This design was run with a modified .lib file in place of the original IHP SG13G2 PDK's. Gate delays, capacitances and power were changed (see the excerpt below), so these are not the results of the original IHP SG13G2. The PDK's .lef, .gds and wire RC files are unchanged.

$ cat src/rtl/adder_pkg.sv
// Shared definitions for the pipelined carry-select adder family:
// stage-count helper and the add/subtract op-mode encoding.
package adder_pkg;

   // Operation select values seen on sub_i.
   localparam logic OP_ADD = 1'b0;
   localparam logic OP_SUB = 1'b1;

   // Number of pipeline stages (one BLOCK_W slice resolved per stage).
   function automatic int nstage(input int width, input int block_w);
      return width / block_w;
   endfunction

endpackage

$ cat src/rtl/csel_pipe_adder_slice.sv
// One carry-select slice: two ripple chains (carry-in 0 and carry-in 1)
// computed in parallel, then a 2:1 mux driven by the incoming carry.
// cmsb_o is the carry into the slice MSB, needed for signed overflow.
module csel_slice #(
   parameter int BLOCK_W = 16
) (
   input  logic [BLOCK_W-1:0] a_i,
   input  logic [BLOCK_W-1:0] b_i,
   input  logic               cin_sel_i,
   output logic [BLOCK_W-1:0] sum_o,
   output logic               cout_o,
   output logic               cmsb_o
);

   logic [BLOCK_W:0]   c0_s;
   logic [BLOCK_W:0]   c1_s;
   logic [BLOCK_W-1:0] s0_s;
   logic [BLOCK_W-1:0] s1_s;

   // Both speculative ripple chains, one assuming carry-in 0, one carry-in 1.
   always_comb begin
      c0_s    = '0;
      c1_s    = '0;
      s0_s    = '0;
      s1_s    = '0;
      c0_s[0] = 1'b0;
      c1_s[0] = 1'b1;
      for (int i = 0; i < BLOCK_W; i++) begin
         s0_s[i]   = a_i[i] ^ b_i[i] ^ c0_s[i];
         c0_s[i+1] = (a_i[i] & b_i[i]) | (c0_s[i] & (a_i[i] ^ b_i[i]));
         s1_s[i]   = a_i[i] ^ b_i[i] ^ c1_s[i];
         c1_s[i+1] = (a_i[i] & b_i[i]) | (c1_s[i] & (a_i[i] ^ b_i[i]));
      end
   end

   // Select the precomputed result matching the real carry-in.
   always_comb begin
      sum_o  = '0;
      cout_o = 1'b0;
      cmsb_o = 1'b0;
      if (cin_sel_i) begin
         sum_o  = s1_s;
         cout_o = c1_s[BLOCK_W];
         cmsb_o = c1_s[BLOCK_W-1];
      end else begin
         sum_o  = s0_s;
         cout_o = c0_s[BLOCK_W];
         cmsb_o = c0_s[BLOCK_W-1];
      end
   end

endmodule

$ cat src/rtl/csel_pipe_adder.sv
// Pipelined carry-select adder/subtractor. Stage k resolves bits
// [k*BLOCK_W +: BLOCK_W]; operand bits not yet consumed and sum bits
// already resolved travel alongside. A single global stall (adv) freezes
// every stage when the output holds a result the consumer refuses.
module csel_pipe_adder
   import adder_pkg::*;
#(
   parameter int WIDTH   = 64,
   parameter int BLOCK_W = 16
) (
   input  logic             clk_i,
   input  logic             rst_i,
   input  logic             valid_i,
   output logic             ready_o,
   input  logic [WIDTH-1:0] a_i,
   input  logic [WIDTH-1:0] b_i,
   input  logic             sub_i,
   input  logic             cin_i,
   output logic             valid_o,
   input  logic             ready_i,
   output logic [WIDTH-1:0] sum_o,
   output logic             cout_o,
   output logic             ovf_o
);

   localparam int NSTAGE = nstage(WIDTH, BLOCK_W);

   // Reject configurations that cannot be split into whole slices.
   generate
      if ((BLOCK_W < 1) || (WIDTH % BLOCK_W != 0) || (NSTAGE < 1)) begin : g_bad_cfg
         $error("csel_pipe_adder: WIDTH must be a non-zero multiple of BLOCK_W");
      end
   endgenerate

   // Global advance and stage-0 operand transform.
   logic             adv_s;
   logic [WIDTH-1:0] b_eff_s;
   logic             c0_s;

   // Per-stage inputs (from the ports for stage 0, from the previous stage otherwise).
   logic [WIDTH-1:0] in_a_s   [NSTAGE];
   logic [WIDTH-1:0] in_b_s   [NSTAGE];
   logic [WIDTH-1:0] in_sum_s [NSTAGE];
   logic [NSTAGE-1:0] in_c_s;

   // Slice results.
   logic [NSTAGE-1:0][BLOCK_W-1:0] sl_sum_s;
   logic [NSTAGE-1:0]              sl_cout_s;
   logic [NSTAGE-1:0]              sl_cmsb_s;

   // Stage registers and their next-state values.
   logic [WIDTH-1:0]  a_q   [NSTAGE];
   logic [WIDTH-1:0]  b_q   [NSTAGE];
   logic [WIDTH-1:0]  sum_q [NSTAGE];
   logic [WIDTH-1:0]  a_d   [NSTAGE];
   logic [WIDTH-1:0]  b_d   [NSTAGE];
   logic [WIDTH-1:0]  sum_d [NSTAGE];
   logic [NSTAGE-1:0] carry_q;
   logic [NSTAGE-1:0] carry_d;
   logic [NSTAGE-1:0] valid_q;
   logic [NSTAGE-1:0] valid_d;
   logic              ovf_q;
   logic              ovf_d;

   // Operand bits below a slice are dead once resolved; gather them in one sink.
   logic unused_s;

   // Pipeline advances unless a finished result is waiting on the consumer.
   assign adv_s   = !valid_q[NSTAGE-1] || ready_i;
   assign ready_o = adv_s;
   assign valid_o = valid_q[NSTAGE-1];
   assign sum_o   = sum_q[NSTAGE-1];
   assign cout_o  = carry_q[NSTAGE-1];
   assign ovf_o   = ovf_q;

   // Subtraction is A + ~B + ~borrow; cin_i doubles as borrow-in.
   always_comb begin
      b_eff_s = b_i;
      c0_s    = cin_i;
      if (sub_i == OP_SUB) begin
         b_eff_s = ~b_i;
         c0_s    = ~cin_i;
      end else begin
         b_eff_s = b_i;
         c0_s    = cin_i;
      end
   end

   // Route each stage's inputs from the ports or from the preceding stage.
   always_comb begin
      in_c_s      = '0;
      in_a_s[0]   = a_i;
      in_b_s[0]   = b_eff_s;
      in_sum_s[0] = '0;
      in_c_s[0]   = c0_s;
      for (int k = 1; k < NSTAGE; k++) begin
         in_a_s[k]   = a_q[k-1];
         in_b_s[k]   = b_q[k-1];
         in_sum_s[k] = sum_q[k-1];
         in_c_s[k]   = carry_q[k-1];
      end
   end

   // One carry-select slice per stage.
   generate
      for (genvar k = 0; k < NSTAGE; k++) begin : g_stage
         csel_slice #(
            .BLOCK_W (BLOCK_W)
         ) u_slice (
            .a_i       (in_a_s[k][k*BLOCK_W +: BLOCK_W]),
            .b_i       (in_b_s[k][k*BLOCK_W +: BLOCK_W]),
            .cin_sel_i (in_c_s[k]),
            .sum_o     (sl_sum_s[k]),
            .cout_o    (sl_cout_s[k]),
            .cmsb_o    (sl_cmsb_s[k])
         );
      end
   endgenerate

   // Next-state: splice the freshly resolved slice into the travelling sum.
   always_comb begin
      valid_d    = '0;
      carry_d    = '0;
      valid_d[0] = valid_i && adv_s;
      ovf_d      = sl_cmsb_s[NSTAGE-1] ^ sl_cout_s[NSTAGE-1];
      for (int k = 0; k < NSTAGE; k++) begin
         a_d[k]                         = in_a_s[k];
         b_d[k]                         = in_b_s[k];
         sum_d[k]                       = in_sum_s[k];
         sum_d[k][k*BLOCK_W +: BLOCK_W] = sl_sum_s[k];
         carry_d[k]                     = sl_cout_s[k];
      end
      for (int k = 1; k < NSTAGE; k++) begin
         valid_d[k] = valid_q[k-1];
      end
   end

   // Stage registers: reset clears everything, otherwise load on advance and hold on stall.
   always_ff @(posedge clk_i) begin
      if (rst_i) begin
         valid_q <= '0;
         carry_q <= '0;
         ovf_q   <= 1'b0;
         for (int k = 0; k < NSTAGE; k++) begin
            a_q[k]   <= '0;
            b_q[k]   <= '0;
            sum_q[k] <= '0;
         end
      end else if (adv_s) begin
         valid_q <= valid_d;
         carry_q <= carry_d;
         ovf_q   <= ovf_d;
         for (int k = 0; k < NSTAGE; k++) begin
            a_q[k]   <= a_d[k];
            b_q[k]   <= b_d[k];
            sum_q[k] <= sum_d[k];
         end
      end
   end

   // Fold consumed operand bits together so they have a single reader.
   always_comb begin
      unused_s = 1'b0;
      for (int k = 0; k < NSTAGE; k++) begin
         unused_s = unused_s ^ (^a_q[k]) ^ (^b_q[k]);
      end
   end

endmodule

$ cat config.mk
export PLATFORM = ihp-sg13g2
export DESIGN_NAME = csel_pipe_adder
export DESIGN_NICKNAME = d
export VERILOG_FILES = /design/src/rtl/adder_pkg.sv /design/src/rtl/csel_pipe_adder_slice.sv /design/src/rtl/csel_pipe_adder.sv
export SDC_FILE = /design/constraint.sdc
export NUM_CORES = 1
export LEC_CHECK = 0
export BUFFER_PORTS_ARGS = -buffer_cell sg13g2_buf_2
export CORE_MARGIN = 20
export CORE_UTILIZATION = 64
export DETAILED_ROUTE_END_ITERATION = 6
export LIB_FILES = /design/modified/sg13g2_stdcell_typ_1p20V_25C.lib
export PLACE_DENSITY = 0.88
export SYNTH_ARGS = -nofsm -noshare
export SYNTH_HDL_FRONTEND = slang
export SYNTH_SLANG_ARGS = --single-unit
export TNS_END_PERCENT = 20
$ cat constraint.sdc
create_clock -name clk_i -period 5.3 [get_ports clk_i]
set_clock_uncertainty 0.1 [all_clocks]
set_input_delay 1.59 -clock clk_i [delete_from_list [all_inputs] [get_ports clk_i]]
set_output_delay 1.59 -clock clk_i [all_outputs]
set_load 0.01 [all_outputs]
$ cat ihp-sg13g2_excerpts/config.mk
# Some lines of ihp-sg13g2/config.mk
# The design's config.mk overrides what is set with ?=.
export DONT_USE_CELLS += \
sg13g2_lgcp_1 \
sg13g2_sighold \
sg13g2_slgcp_1 \
sg13g2_dfrbp_2
export IO_PLACER_V ?= Metal2
export IO_PLACER_H ?= Metal3
export MIN_ROUTING_LAYER    ?= Metal2
export MAX_ROUTING_LAYER    ?= Metal5
$ cat ihp-sg13g2_excerpts/tech.lef
# Some lines of ihp-sg13g2/lef/sg13g2_tech.lef
LAYER Metal2
  TYPE ROUTING ;
  DIRECTION VERTICAL ;
  PITCH 0.48 ;
  WIDTH 0.20 ;
END Metal2
LAYER Metal3
  TYPE ROUTING ;
  DIRECTION HORIZONTAL ;
  PITCH 0.42 ;
  WIDTH 0.20 ;
END Metal3
LAYER Metal4
  TYPE ROUTING ;
  DIRECTION VERTICAL ;
  PITCH 0.48 ;
  WIDTH 0.20 ;
END Metal4
LAYER Metal5
  TYPE ROUTING ;
  DIRECTION HORIZONTAL ;
  PITCH 0.42 ;
  WIDTH 0.20 ;
END Metal5
# Some lines of ihp-sg13g2/lef/sg13g2_stdcell.lef
SITE CoreSite
  CLASS CORE ;
  SIZE 0.48 BY 3.78 ;
END CoreSite
$ cat ihp-sg13g2_excerpts/setRC.tcl
# Some lines of ihp-sg13g2/setRC.tcl
# Resistance in kohm and capacitance in pF, per um of wire. Final timing uses extracted values instead.
set_layer_rc -layer Metal2 -resistance 2.53519E-03 -capacitance 1.69121E-04
set_layer_rc -layer Metal3 -resistance 1.54329E-03 -capacitance 1.82832E-04
set_layer_rc -layer Metal4 -resistance 6.31424E-04 -capacitance 1.66454E-04
set_layer_rc -layer Metal5 -resistance 6.84051E-04 -capacitance 8.57431E-05
set_wire_rc -signal -resistance 2.07259E-03 -capacitance 1.73072E-04
set_wire_rc -clock -resistance 2.48603E-03 -capacitance 1.44812E-04
$ cat ihp-sg13g2_excerpts/modified/cells.lib
/* modified .lib (not the original values) */
/* An excerpt, not the whole library; the values are the modified ones that the flow read. Cells:
   for some kinds of gate, the type with the most total area after synthesis (run 1). It also covers
   part of the worst setup path after layout (run 1). Delay tables are given for some arcs of that
   path, cut to the rows and columns near its slews and loads. Further tables are examples, with
   their first few index points only. Other cells, attributes and tables are omitted. */
/* /design/modified/sg13g2_stdcell_typ_1p20V_25C.lib (modified) */
library (sg13g2_stdcell_typ_1p20V_25C) {
  delay_model : table_lookup;
  capacitive_load_unit (1,pf);
  leakage_power_unit : "1pW";
  time_unit : "1ns";
  voltage_unit : "1V";
  nom_voltage : 1.2;
  power_lut_template (POWER_7x7ds1) {
    variable_1 : input_transition_time;
    variable_2 : total_output_net_capacitance;
  }
  lu_table_template (TIMING_DELAY_7x7ds1) {
    variable_1 : input_net_transition;
    variable_2 : total_output_net_capacitance;
  }
  power_lut_template (passive_POWER_7x1ds1) {
    variable_1 : input_transition_time;
  }
  cell (sg13g2_a21oi_1) {
    area : 9.072;
    cell_leakage_power : 256.428;
    pin (Y) {
      direction : "output";
      function : "!((A1*A2)+B1)";
      timing () {
        related_pin : "A1";
        timing_sense : negative_unate;
        timing_type : combinational;
        cell_rise (TIMING_DELAY_7x7ds1) {
          index_1 ("0.0186, 0.0966, 0.174");
          index_2 ("0.001, 0.0234");
          values ( \
            "0.0422192, 0.160833", \
            "0.065383, 0.190046", \
            "0.0780629, 0.214607" \
          );
        }
      }
      internal_power () {
        related_pin : "B1";
        rise_power (POWER_7x7ds1) {
          index_1 ("0.0186, 0.0966, 0.174");
          index_2 ("0.001, 0.0234");
          values ( \
            "0.00238116, 0.00285625", \
            "0.00231805, 0.00259201", \
            "0.00248156, 0.00251073" \
          );
        }
      }
    }
    pin (A1) {
      direction : "input";
      capacitance : 0.00319476;
    }
    pin (A2) {
      direction : "input";
      capacitance : 0.00323246;
    }
    pin (B1) {
      direction : "input";
      capacitance : 0.00305099;
    }
  }
  cell (sg13g2_and2_1) {
    area : 9.072;
    cell_leakage_power : 291.733;
    pin (X) {
      direction : "output";
      function : "(A*B)";
      timing () {
        related_pin : "A";
        timing_sense : positive_unate;
        timing_type : combinational;
        cell_rise (TIMING_DELAY_7x7ds1) {
          index_1 ("0.0186, 0.0966, 0.174");
          index_2 ("0.001, 0.0234, 0.039");
          values ( \
            "0.053038, 0.108066, 0.143028", \
            "0.0787898, 0.134596, 0.169498", \
            "0.0956888, 0.152156, 0.187238" \
          );
        }
      }
    }
    pin (A) {
      direction : "input";
      capacitance : 0.00274596;
    }
    pin (B) {
      direction : "input";
      capacitance : 0.00273901;
    }
  }
  cell (sg13g2_buf_1) {
    area : 7.2576;
    cell_leakage_power : 147.825;
    pin (X) {
      direction : "output";
      function : "A";
    }
    pin (A) {
      direction : "input";
      capacitance : 0.00221812;
    }
  }
  cell (sg13g2_buf_2) {
    area : 9.072;
    pin (X) {
      direction : "output";
      function : "A";
      timing () {
        related_pin : "A";
        timing_sense : positive_unate;
        timing_type : combinational;
        cell_fall (TIMING_DELAY_7x7ds1) {
          index_1 ("0.0186, 0.0966");
          index_2 ("0.001, 0.0468");
          values ( \
            "0.0439543, 0.088249", \
            "0.0700767, 0.115307" \
          );
        }
      }
    }
    pin (A) {
      direction : "input";
      capacitance : 0.00256687;
    }
  }
  cell (sg13g2_dfrbpq_1) {
    area : 48.9888;
    cell_leakage_power : 811.72;
    pin (Q) {
      direction : "output";
      function : "IQ";
      timing () {
        related_pin : "CLK";
        timing_sense : non_unate;
        timing_type : rising_edge;
        cell_rise (TIMING_DELAY_7x7ds1) {
          index_1 ("0.0186, 0.0966");
          index_2 ("0.001, 0.0234");
          values ( \
            "0.0937872, 0.132934", \
            "0.11633, 0.155821" \
          );
        }
      }
    }
    pin (CLK) {
      direction : "input";
      capacitance : 0.00368367;
      internal_power () {
        rise_power (passive_POWER_7x1ds1) {
          index_1 ("0.0186, 0.0966");
          values ( \
            "0.00916884, 0.00884821" \
          );
        }
      }
    }
    pin (D) {
      direction : "input";
      capacitance : 0.00188809;
    }
    pin (RESET_B) {
      direction : "input";
      capacitance : 0.00676526;
    }
    ff (IQ,IQN) {
      clear : "RESET_B'";
      clocked_on : "CLK";
      next_state : "D";
    }
  }
  cell (sg13g2_inv_1) {
    area : 5.4432;
    cell_leakage_power : 97.0249;
    pin (Y) {
      direction : "output";
      function : "!(A)";
      timing () {
        related_pin : "A";
        timing_sense : negative_unate;
        timing_type : combinational;
        cell_fall (TIMING_DELAY_7x7ds1) {
          index_1 ("0.174, 0.3294");
          index_2 ("0.001, 0.0234");
          values ( \
            "0.0307481, 0.092656", \
            "0.0390205, 0.123732" \
          );
        }
      }
    }
    pin (A) {
      direction : "input";
      capacitance : 0.00318287;
    }
  }
  cell (sg13g2_mux2_1) {
    area : 18.144;
    cell_leakage_power : 482.824;
    pin (X) {
      direction : "output";
      function : "(!S*A0)+(S*A1)";
      timing () {
        related_pin : "A0";
        timing_sense : positive_unate;
        timing_type : combinational;
        cell_rise (TIMING_DELAY_7x7ds1) {
          index_1 ("0.0186, 0.0966");
          index_2 ("0.001, 0.0234, 0.039");
          values ( \
            "0.049768, 0.0942547, 0.122218", \
            "0.0721395, 0.116836, 0.14486" \
          );
        }
      }
    }
    pin (A0) {
      direction : "input";
      capacitance : 0.00339227;
    }
    pin (A1) {
      direction : "input";
      capacitance : 0.00351922;
    }
    pin (S) {
      direction : "input";
      capacitance : 0.00616138;
    }
  }
  cell (sg13g2_nand2_1) {
    area : 7.2576;
    cell_leakage_power : 108.869;
    pin (Y) {
      direction : "output";
      function : "!(A*B)";
      timing () {
        related_pin : "A";
        timing_sense : negative_unate;
        timing_type : combinational;
        cell_rise (TIMING_DELAY_7x7ds1) {
          index_1 ("0.0186, 0.0966");
          index_2 ("0.001, 0.0234");
          values ( \
            "0.0190831, 0.0729627", \
            "0.0367127, 0.108791" \
          );
        }
      }
      internal_power () {
        related_pin : "B";
        rise_power (POWER_7x7ds1) {
          index_1 ("0.0186, 0.0966");
          index_2 ("0.001, 0.0234, 0.039");
          values ( \
            "0.00237851, 0.00255841, 0.00252831", \
            "0.00219249, 0.00239242, 0.00239876" \
          );
        }
      }
    }
    pin (A) {
      direction : "input";
      capacitance : 0.00297251;
    }
    pin (B) {
      direction : "input";
      capacitance : 0.00306746;
    }
  }
  cell (sg13g2_nor2_1) {
    area : 7.2576;
    cell_leakage_power : 142.628;
    pin (Y) {
      direction : "output";
      function : "!(A+B)";
    }
    pin (A) {
      direction : "input";
      capacitance : 0.0026758;
    }
    pin (B) {
      direction : "input";
      capacitance : 0.00256877;
    }
  }
  cell (sg13g2_nor2b_1) {
    area : 9.072;
    pin (Y) {
      direction : "output";
      function : "!(A+!B_N)";
      timing () {
        related_pin : "A";
        timing_sense : negative_unate;
        timing_type : combinational;
        cell_rise (TIMING_DELAY_7x7ds1) {
          index_1 ("0.0186, 0.0966");
          index_2 ("0.0234, 0.039");
          values ( \
            "0.110938, 0.170449", \
            "0.134218, 0.193804" \
          );
        }
      }
    }
    pin (A) {
      direction : "input";
      capacitance : 0.00257266;
    }
    pin (B_N) {
      direction : "input";
      capacitance : 0.00199402;
    }
  }
  cell (sg13g2_o21ai_1) {
    area : 9.072;
    cell_leakage_power : 173.497;
    pin (Y) {
      direction : "output";
      function : "!((A1+A2)*B1)";
      timing () {
        related_pin : "A1";
        timing_sense : negative_unate;
        timing_type : combinational;
        cell_rise (TIMING_DELAY_7x7ds1) {
          index_1 ("0.0186, 0.0966, 0.174");
          index_2 ("0.001, 0.0234, 0.039");
          values ( \
            "0.0407733, 0.136412, 0.2019", \
            "0.0581625, 0.15618, 0.22184", \
            "0.0694692, 0.173097, 0.238997" \
          );
        }
      }
    }
    pin (A1) {
      direction : "input";
      capacitance : 0.00421444;
    }
    pin (A2) {
      direction : "input";
      capacitance : 0.00417575;
    }
    pin (B1) {
      direction : "input";
      capacitance : 0.00401204;
    }
  }
  cell (sg13g2_or2_1) {
    area : 9.072;
    cell_leakage_power : 221.747;
    pin (X) {
      direction : "output";
      function : "(A+B)";
      timing () {
        related_pin : "A";
        timing_sense : positive_unate;
        timing_type : combinational;
        cell_rise (TIMING_DELAY_7x7ds1) {
          index_1 ("0.0186, 0.0966");
          index_2 ("0.001, 0.0234");
          values ( \
            "0.0383294, 0.0831919", \
            "0.0636007, 0.108819" \
          );
        }
      }
    }
    pin (A) {
      direction : "input";
      capacitance : 0.00261688;
    }
    pin (B) {
      direction : "input";
      capacitance : 0.00243495;
    }
  }
  cell (sg13g2_tiehi) {
    area : 7.2576;
    cell_leakage_power : 78.9699;
    pin (L_HI) {
      direction : "output";
      function : "1";
    }
  }
  cell (sg13g2_xnor2_1) {
    area : 14.5152;
    cell_leakage_power : 434.33;
    pin (Y) {
      direction : "output";
      function : "!(A^B)";
      timing () {
        related_pin : "A";
        timing_sense : non_unate;
        timing_type : combinational;
        cell_rise (TIMING_DELAY_7x7ds1) {
          index_1 ("0.0186, 0.0966");
          index_2 ("0.001, 0.0234, 0.039");
          values ( \
            "0.055484, 0.190143, 0.281874", \
            "0.0835766, 0.222955, 0.315057" \
          );
        }
      }
    }
    pin (A) {
      direction : "input";
      capacitance : 0.00725211;
    }
    pin (B) {
      direction : "input";
      capacitance : 0.00656392;
    }
  }
}
(results with the modified .lib)
* Cells and area after synthesis (run 1), for the excerpt's cell types
** Instances and area
- dfrbpq_1 :: number 361, area 17685.0 um^2
- nand2_1 :: number 584, area 4238.4 um^2
- a21oi_1 :: number 332, area 3011.9 um^2
- buf_1 :: number 243, area 1763.6 um^2
- nor2_1 :: number 219, area 1589.4 um^2
- xnor2_1 :: number 101, area 1466.0 um^2
- o21ai_1 :: number 59, area 535.2 um^2
- and2_1 :: number 23, area 208.7 um^2
- or2_1 :: number 17, area 154.2 um^2
- nor2b_1 :: number 12, area 108.9 um^2
- inv_1 :: number 17, area 92.5 um^2
- buf_2 :: number 10, area 90.7 um^2
- mux2_1 :: number 5, area 90.7 um^2
- tiehi :: number 1, area 7.3 um^2
- other types (22) :: number 331, area 4007.4 um^2
- total :: number 2315, area 35050.0 um^2

* Cell delays on the worst setup path of the routed design (run 1)
Extracted parasitics: loads include the wires, and delays are computed at the effective capacitance, not at the whole load.
** Launch
- Path kind :: input-to-output
- Arrival at the input port :: 1.5900 ns
** Arc by arc
- buf_2 :: arc A->X, edges fall->fall, wire delay to the input 0.0001 ns, input transition 0.0001 ns, fanout 1, output load 0.0030 pF, arc delay 0.0397 ns, output arrival 1.6298 ns
- nor2b_1 :: arc A->Y, edges fall->rise, wire delay to the input 0.0000 ns, input transition 0.0129 ns, fanout 8, output load 0.0386 pF, arc delay 0.1669 ns, output arrival 1.7967 ns
- inv_1 :: arc A->Y, edges rise->fall, wire delay to the input 0.0004 ns, input transition 0.2155 ns, fanout 3, output load 0.0088 pF, arc delay 0.0567 ns, output arrival 1.8538 ns
- buf_2 :: arc A->X, edges fall->fall, wire delay to the input 0.0000 ns, input transition 0.0406 ns, fanout 1, output load 0.0132 pF, arc delay 0.0631 ns, output arrival 1.9170 ns
** At the end point
- Data arrival time :: 1.9172 ns
- Data required time :: 3.6100 ns
- Slack :: 1.6928 ns

(results with the modified .lib)
==> impl_metrics.env, run 1 <==
export IMPL_ys_ff_latch=361
export IMPL_tightest_slew_ps=562
export IMPL_clk_latency_ps=220
export IMPL_layout_common_cells="584 x nand2_1, 361 x dfrbpq_1, 361 x tiehi"
export IMPL_clock_root_buffer="buf_8"
export IMPL_postCtsSetupBuffers=0
export IMPL_r2r_start="a_q[0][96]"
export IMPL_cts_tree="built"
export IMPL_syn_area_per_cell_um2=15.1
export IMPL_ant_nets=0
export IMPL_avgViaCountPerCell=5.73
export IMPL_wl_metal2_mm=38.0
export IMPL_synth_ff_type="dfrbpq_1"
export IMPL_antenna_found_initial=0
export IMPL_end_kind="output pin"
export IMPL_die_width_um=274
export IMPL_peakVddDrop_uv=7320
export IMPL_grt_pass1_vias=16300
export IMPL_yosys_area_top_type="dfrbpq_1"
export IMPL_r2r_end="sum_q[0][173]"
export IMPL_final_period_utilization_pct=68.1
export IMPL_slowest_delay_ps=170
export IMPL_track_usage_pct=11.3
export IMPL_startpoint="ready_i"
export IMPL_fin_crit_ps=3610
export IMPL_synth_distinct_cells=36
export IMPL_crit_fanout=8
export IMPL_hpwl_mm=52.0
export IMPL_taps=0
export IMPL_critPathKind="input port to output pin"
export IMPL_remaining_drc_errors=0
export IMPL_status="finished clean"
export IMPL_drt_total_wl_mm=66.5
export IMPL_grt_pass1_wl_mm=105
export IMPL_antennaDiodeCount=0
export IMPL_max_freq_mhz=277
export IMPL_pin_count=202
export IMPL_layout_nets=2994
export IMPL_first_iter_violations=945
export IMPL_cts_made_buffers=55
export IMPL_place_inst=2803
export IMPL_p_leak_uw=1.56
export IMPL_power_density_nw_per_um2=159
export IMPL_arrival_ps=1920
export IMPL_hold_class="register to register"
export IMPL_drv_fanout=0
export IMPL_cts_max_level=3
export IMPL_overflow=0
export IMPL_top_layer="Metal5"
export IMPL_cp_slowest_cell="nor2b_1"
export IMPL_crit_chain="buf_2 -> nor2b_1 -> inv_1 -> buf_2"
export IMPL_rsz0062_at_grt="false"
export IMPL_ys_seq_area_share_pct=50.5
export IMPL_rows=61
export IMPL_path_clk_slew_ps=20
export IMPL_final_common_cell="nand2_1"
export IMPL_gp_congestion=0.549
export IMPL_slew_headroom_pct=77.6
export IMPL_die_area_um2=75100
export IMPL_ff2ff_path_depth=13
export IMPL_fin_tns_setup_ps=0
export IMPL_yosysWarnings=1
export IMPL_vias=16400
export IMPL_drtPass1Iterations=5
export IMPL_drive_gt1_share_pct=9.57
export IMPL_cts_hold_buffers=0
export IMPL_wl_per_cell_um=23.3
export IMPL_synthesis_area_um2=35100
export IMPL_crit_top_cell="buf_2"
export IMPL_synth_area_leaders="dfrbpq_1 50%, nand2_1 12%, a21oi_1 8.6%, buf_1 5.0%, nor2_1 4.5%"
export IMPL_wl_metal3_mm=25.9
export IMPL_r2r_setup_slack_ps=3450
export IMPL_initial_core_util_pct=65.0
export IMPL_portBuffers=201
export IMPL_setup_violations=0
export IMPL_die_y_um=274
export IMPL_core_area_um2=53900
export IMPL_wl_metal4_mm=2.64
export IMPL_worst_ep_required_time_ps=3610
export IMPL_grt_max_degree=9
export IMPL_area_growth_pct=17.4
export IMPL_netlist_instances=2315
export IMPL_start_kind="input port"
export IMPL_cts_sinks=361
export IMPL_drv_cap=0
export IMPL_hold_viol=0
export IMPL_crit_end="ready_o"
export IMPL_synth_top_area_share_pct=50.5
export IMPL_clk_path_buf_depth=3
export IMPL_cts_resized=0
export IMPL_stdcell_count=2862
export IMPL_drv_slew=0
-- how the worst min path moves through the flow --
stage                       start             to  slack (ps)  cells past startpoint
finish               sum_q[0][89]   sum_q[0][89]          80                      2
floorplan           sum_q[0][161]  sum_q[0][161]          70                      2
global route         sum_q[0][83]   sum_q[0][83]          90                      2
global placement     sum_q[0][82]   sum_q[0][82]          70                      2
CTS                  sum_q[0][83]   sum_q[0][83]          80                      2
detailed placement   sum_q[0][83]   sum_q[0][83]          80                      2
-- per-stage QoR --
step | setup slack (ps) | instance area, µm² | util (%) | total power [µW] | hold slack, ps
floorplan | 1660 | 37700 | - | 3710 | 67.7
global placement | 1690 | 38700 | 71.8 | 3820 | 74.1
detailed placement | 1570 | 38700 | 71.8 | 3850 | 76.4
CTS | 1670 | 41100 | 76.3 | 6550 | 80.6
global route | 1630 | 41100 | 76.3 | 6720 | 88.2
finish | 1690 | 41100 | 76.3 | 6550 | 80.3
-- kinds of logic (layout without fill, tap and decap cells) --
family,after synthesis,count (layout),synth area share [%]
simple gates,1037,1037,23.2
other cells,1,361,0.0207
compound gates,445,445,12.1
mux,5,5,0.259
flops,361,361,50.5
buf+inv,286,473,6.50
xor+xnor,180,180,7.45
-- critical path: cells and delay by family --
kind | cells | cell delay (ps)
AND/OR/NAND/NOR | 1 | 170
buffers and inverters | 3 | 160
-- registers in the layout, indices dropped and copies added (netlist names) --
| name | flops |
|---|---|
| sum_q | 160 |
| a_q | 96 |
| b_q | 96 |
| carry_q | 4 |
| valid_q | 4 |
| ovf_o | 1 |
-- power breakdown --
group / internal (µW) / switching [µW] / total (µW)
Combinational: 229 / 297 / 527
Sequential: 3240 / 81.5 / 3320
Clock: 1830 / 872 / 2700
Total: 5300 / 1250 / 6550
-- routing by layer --
metal / GRT usage (%) / vias to the layer above
Metal5: 0 / -
Metal4: 0.216 / 2
Metal3: 15.8 / 467
Metal2: 31.0 / 7439
Metal1: - / 8487
-- synth_stat cells (12+ instances only) --
cell,number
nand2b_1,21
a21o_1,21
nor2_1,219
o21ai_1,59
a21oi_1,332
nor2b_1,12
and2_1,23
a221oi_1,14
dfrbpq_1,361
nand4_1,14
nand3_1,26
xor2_1,79
a22oi_1,15
buf_1,243
nand2_1,584
inv_1,17
or2_1,17
xnor2_1,101
nor3_1,88
-- layout make-up --
cell class / count / area [µm²]
clock inverter: 1 / 18.1
clock buffer: 58 / 2400
inverter: 17 / 92.5
fill: 2258 / 12800
timing repair buffer: 397 / 3250
multi-input combinational: 1667 / 15100
tie: 361 / 2620
sequential: 361 / 17700
Note: power is estimated with default switching activity, not from simulation.
==> inputs of run 2 (changes only) <==
Settings changed: CORE_UTILIZATION 64 to 59, PLACE_DENSITY 0.88 to 0.82.
Clock period 5.3 ns to 3.8 ns, I/O delays scaled along.
(results with the modified .lib)
==> run 2 against run 1 <==
Against the previous run: power grew 39%; count of clock-buffer cells in the layout unchanged; combinational power up 38%; die area grew 7.2%; global-route usage is 1.0 points lower; hold slack worse by 1.5 ps; sequential power up 39%; non-clock buffer count shrank 1; sequential share of layout area hardly changed; clock power up 40%; largest cell class unchanged.
==> impl_metrics.env, run 2 (synthesized netlist as in run 1, its figures left out) <==
export IMPL_hold_viol=0
export IMPL_drt_total_wl_mm=64.6
export IMPL_slew_headroom_pct=82.5
export IMPL_drv_slew=0
export IMPL_cts_sinks=361
export IMPL_place_area_um2=38700
export IMPL_path_clk_slew_ps=20
export IMPL_p_leak_uw=1.86
export IMPL_end_kind="register"
export IMPL_status="finished clean"
export IMPL_die_y_um=284
export IMPL_grt_pass1_vias=16200
export IMPL_cts_made_buffers=55
export IMPL_pin_count=202
export IMPL_avgViaCountPerCell=5.58
export IMPL_layout_common_cells="584 x nand2_1, 361 x dfrbpq_1, 361 x tiehi"
export IMPL_fillers=2748
export IMPL_final_period_utilization_pct=79.4
export IMPL_drv_fanout=0
export IMPL_arrival_ps=3060
export IMPL_hold_class="register to register"
export IMPL_ant_nets=0
export IMPL_clock_root_buffer="buf_8"
export IMPL_cts_hold_buffers=0
export IMPL_drive_gt1_share_pct=9.58
export IMPL_power_density_nw_per_um2=222
export IMPL_core_area_um2=58000
export IMPL_clk_latency_ps=220
export IMPL_track_usage_pct=10.3
export IMPL_wl_metal2_mm=36.1
export IMPL_wl_metal3_mm=26.6
export IMPL_cts_tree="built"
export IMPL_grt_pass1_wl_mm=102
export IMPL_fin_tns_setup_ps=0
export IMPL_setup_violations=0
export IMPL_start_kind="input port"
export IMPL_drv_cap=0
export IMPL_max_freq_mhz=331
export IMPL_remaining_drc_errors=0
export IMPL_final_common_cell="nand2_1"
export IMPL_portBuffers=201
export IMPL_area_growth_pct=17.4
export IMPL_drtPass1Iterations=4
export IMPL_fin_crit_ps=3020
export IMPL_overflow=0
export IMPL_layout_nets=2993
export IMPL_multiInputGateArea_um2=15100
export IMPL_fin_area_um2=41100
export IMPL_wl_per_cell_um=22.6
export IMPL_antennaDiodeCount=0
export IMPL_first_iter_violations=825
export IMPL_die_area_um2=80500
export IMPL_top_register="sum_q"
export IMPL_largest_reg_flops=160
export IMPL_postCtsSetupBuffers=0
export IMPL_rsz0062_at_grt="false"
export IMPL_initial_core_util_pct=60.5
export IMPL_clk_path_buf_depth=3
export IMPL_die_width_um=284
export IMPL_cts_max_level=3
export IMPL_rows=63
export IMPL_grt_max_degree=9
export IMPL_worst_ep_required_time_ps=3840
export IMPL_top_regs="sum_q: 160 flops, a_q: 96 flops, b_q: 96 flops"
export IMPL_cts_resized=0
export IMPL_hpwl_mm=51.0
export IMPL_tightest_slew_ps=438
export IMPL_wl_metal4_mm=1.80
export IMPL_seqCellArea_um2=17700
export IMPL_finish_utilization_pct=71.0
export IMPL_critPathKind="input port to register"
export IMPL_peakVddDrop_uv=14200
export IMPL_taps=0
export IMPL_gp_congestion=0.534
export IMPL_crit_fanout=7
export IMPL_antenna_found_initial=0
export IMPL_vias=16000
==> run 2: cell type report <==
cell class | count | share of cell area [%]
repair buffers | 396 | 7.87
multi-input cells | 1667 | 36.7
flip-flops and latches | 361 | 43.0
clock buffers | 58 | 5.84
tie cells | 361 | 6.37
inverters | 17 | 0.225
clock inverters | 1 | 0.0441
==> run 2: layer usage <==
metal	global-route usage, %	vias to the layer above	share of wire, %
Metal5	0	-	0.028
Metal4	0.300	7	2.8
Metal3	15.3	301	41
Metal2	26.9	7148	56
Metal1	-	8502	-
==> run 2: final timing paths <==
path / to / slack (ps) / depth (start not counted) / startpoint
max: sum_q[0][15] / 780 / 14 / a_i[0]
max reg2reg: sum_q[0][173] / 1900 / 13 / a_q[0][96]
min: sum_q[0][82] / 80 / 2 / sum_q[0][82]
min reg2reg: sum_q[0][82] / 80 / 2 / sum_q[0][82]
==> run 2: power by group <==
group	internal, µW	total, µW	switching [µW]
combinational	319	727	408
sequential	4520	4630	113
clock	2550	3770	1220
total	7390	9130	1740
==> run 2: metrics by stage <==
stage	hold WS [ps]	worst slack (ps)	total power, µW	std cells
4_1_cts	78.8	832	9150	2861
5_1_grt	89.6	600	9380	2861
3_5_place_dp	75.0	600	5370	2802
2_1_floorplan	67.7	1060	5180	2675
3_3_place_gp	75.2	730	5330	2802
6_report	78.9	782	9130	2861
==> run 2: critical path: stages <==
cell and delay, ps:
buf_2 70, a21oi_1 90, or3_1 90, nand3b_1 70, a221oi_1 380, o21ai_1 160, a221oi_1 200, nand4_1 260
a22oi_1 170, or3_1 110, a21o_1 150, nor4_1 50, nor3_2 70, a21oi_2 50
==> inputs of run 3 (changes only) <==
Settings changed: CORE_UTILIZATION 59 to 54, PLACE_DENSITY 0.82 to 0.79.
Clock period 3.8 ns to 2.7 ns, I/O delays scaled along.
(results with the modified .lib)
==> run 3 against run 2 <==
Against the previous run: non-clock buffer count grew 1; die area grew 7.9%; core utilization shrank 6.1 points; first-iteration DRC count grew 10%; hold slack gained 1.8 ps; setup slack lost 600 ps; critical path depth is the same; combinational power grew 40%; via count shrank 0.66%; register-to-register slack lost 1200 ps; wire length grew 0.26%; critical path type unchanged; critical endpoint unchanged; largest cell class unchanged.
==> impl_metrics.env, run 3 (synthesized netlist as in run 1, its figures left out) <==
export IMPL_die_y_um=295
export IMPL_initial_core_util_pct=55.2
export IMPL_fin_tns_setup_ps=0
export IMPL_cts_resized=0
export IMPL_drt_total_wl_mm=64.7
export IMPL_whs_ps=80.7
export IMPL_antenna_found_initial=0
export IMPL_drv_slew=0
export IMPL_hpwl_mm=51.5
export IMPL_p_leak_uw=2.31
export IMPL_clk_latency_ps=220
export IMPL_setup_violations=0
export IMPL_hold_viol=0
export IMPL_peakVddDrop_uv=12200
export IMPL_cts_made_buffers=55
export IMPL_start_kind="input port"
export IMPL_ant_nets=0
export IMPL_cts_hold_buffers=0
export IMPL_avgViaCountPerCell=5.54
export IMPL_path_clk_slew_ps=20
export IMPL_end_kind="register"
export IMPL_fin_area_um2=41200
export IMPL_final_period_utilization_pct=93.2
export IMPL_first_iter_violations=908
export IMPL_dp_slack_ps=-47.6
export IMPL_arrival_ps=2560
export IMPL_status="finished clean"
export IMPL_drive_gt1_share_pct=9.75
export IMPL_fin_crit_ps=2520
export IMPL_worst_slack_ps=183
export IMPL_track_usage_pct=9.65
export IMPL_clk_path_buf_depth=3
export IMPL_taps=0
export IMPL_crit_chain="buf_2 -> a21oi_1 -> or3_1 -> nand3b_1 -> a221oi_1 -> o21ai_1 -> a221oi_1 -> nand4_1 -> a22oi_1 -> or3_1 -> a21o_1 -> nor4_1 -> nor3_2 -> a21oi_2"
export IMPL_slowest_delay_ps=270
export IMPL_worst_ep_required_time_ps=2740
export IMPL_top_register="sum_q"
export IMPL_largest_reg_flops=160
export IMPL_postCtsSetupBuffers=0
export IMPL_stdcell_count=2862
export IMPL_place_inst=2803
export IMPL_hold_class="register to register"
export IMPL_rsz0062_at_grt="false"
export IMPL_final_common_cell="nand2_1"
export IMPL_place_area_um2=38700
export IMPL_power_density_nw_per_um2=312
export IMPL_wl_metal3_mm=27.2
export IMPL_vias=15900
export IMPL_drv_fanout=0
export IMPL_wl_per_cell_um=22.6
export IMPL_critPathKind="input port to register"
export IMPL_max_freq_mhz=397
export IMPL_grt_pass1_vias=16200
export IMPL_area_growth_pct=17.4
export IMPL_wl_metal2_mm=35.8
export IMPL_grt_max_degree=9
export IMPL_clock_root_buffer="buf_8"
export IMPL_pin_count=202
export IMPL_tightest_slew_ps=333
export IMPL_rows=66
export IMPL_portBuffers=201
export IMPL_layout_common_cells="584 x nand2_1, 361 x dfrbpq_1, 361 x tiehi"
export IMPL_cp_slowest_cell="a221oi_1"
export IMPL_die_width_um=295
export IMPL_cts_tree="built"
export IMPL_crit_fanout=6
export IMPL_wl_metal4_mm=1.80
export IMPL_antennaDiodeCount=0
export IMPL_layout_nets=2994
export IMPL_slew_headroom_pct=86.7
export IMPL_die_area_um2=86900
export IMPL_overflow=0
export IMPL_grt_pass1_wl_mm=103
export IMPL_gp_congestion=0.517
export IMPL_cts_max_level=3
export IMPL_remaining_drc_errors=0
export IMPL_top_regs="sum_q: 160 flops, a_q: 96 flops, b_q: 96 flops"
export IMPL_cts_sinks=361
export IMPL_drv_cap=0
export IMPL_drtPass1Iterations=6
export IMPL_core_area_um2=63500
==> run 3: cell types whose count changed in the layout (fill, tap and decap cells not counted), sizes merged <==
| cell | change |
|---|---|
| buf | +1 |
==> run 3: path summary, 6_finish.rpt <==
| path | from | end | slack [ps] | depth (start not counted) |
|---|---|---|---|---|
| max | a_i[0] | sum_q[0][15] | 180 | 14 |
| min | sum_q[0][247] | sum_q[0][247] | 80 | 2 |
| max reg2reg | a_q[0][96] | sum_q[0][173] | 750 | 13 |
| min reg2reg | sum_q[0][247] | sum_q[0][247] | 80 | 2 |
==> run 3: power breakdown <==
part | switching [µW] | total, µW | internal (µW)
Combinational | 570 | 1020 | 451
Clock | 1710 | 5310 | 3590
Sequential | 156 | 6510 | 6360
==> run 3: cell type report <==
cell class / instances / area [µm²]
clock inverters: 1 / 18.1
multi-input cells: 1667 / 15100
flip-flops and latches: 361 / 17700
fillers: 3209 / 22300
repair buffers: 397 / 3260
inverters: 17 / 92.5
clock buffers: 58 / 2400
tie cells: 361 / 2620
==> run 3: critical path: cells and delay by family <==
| family | cells | cell delay [ps] |
|---|---|---|
| AND/OR/NAND/NOR | 6 | 630 |
| AO/OA/AOI/OAI | 7 | 1030 |
| buffers and inverters | 1 | 70 |
==> run 3: per-layer routing <==
layer,track usage [%],vias up,share of wire [%]
Metal4,0,0,2.8
Metal2,24.8,7061,55
Metal3,14.8,301,42
Metal5,0,-,0
Metal1,-,8491,-
==> run 3: metrics by stage <==
step / utilization (%) / power, µW
after floorplan: - / 7280
after global placement: 61.0 / 7510
after detailed placement: 61.0 / 7550
after CTS: 64.8 / 12900
after global routing: 64.8 / 13200
final: 64.8 / 12800
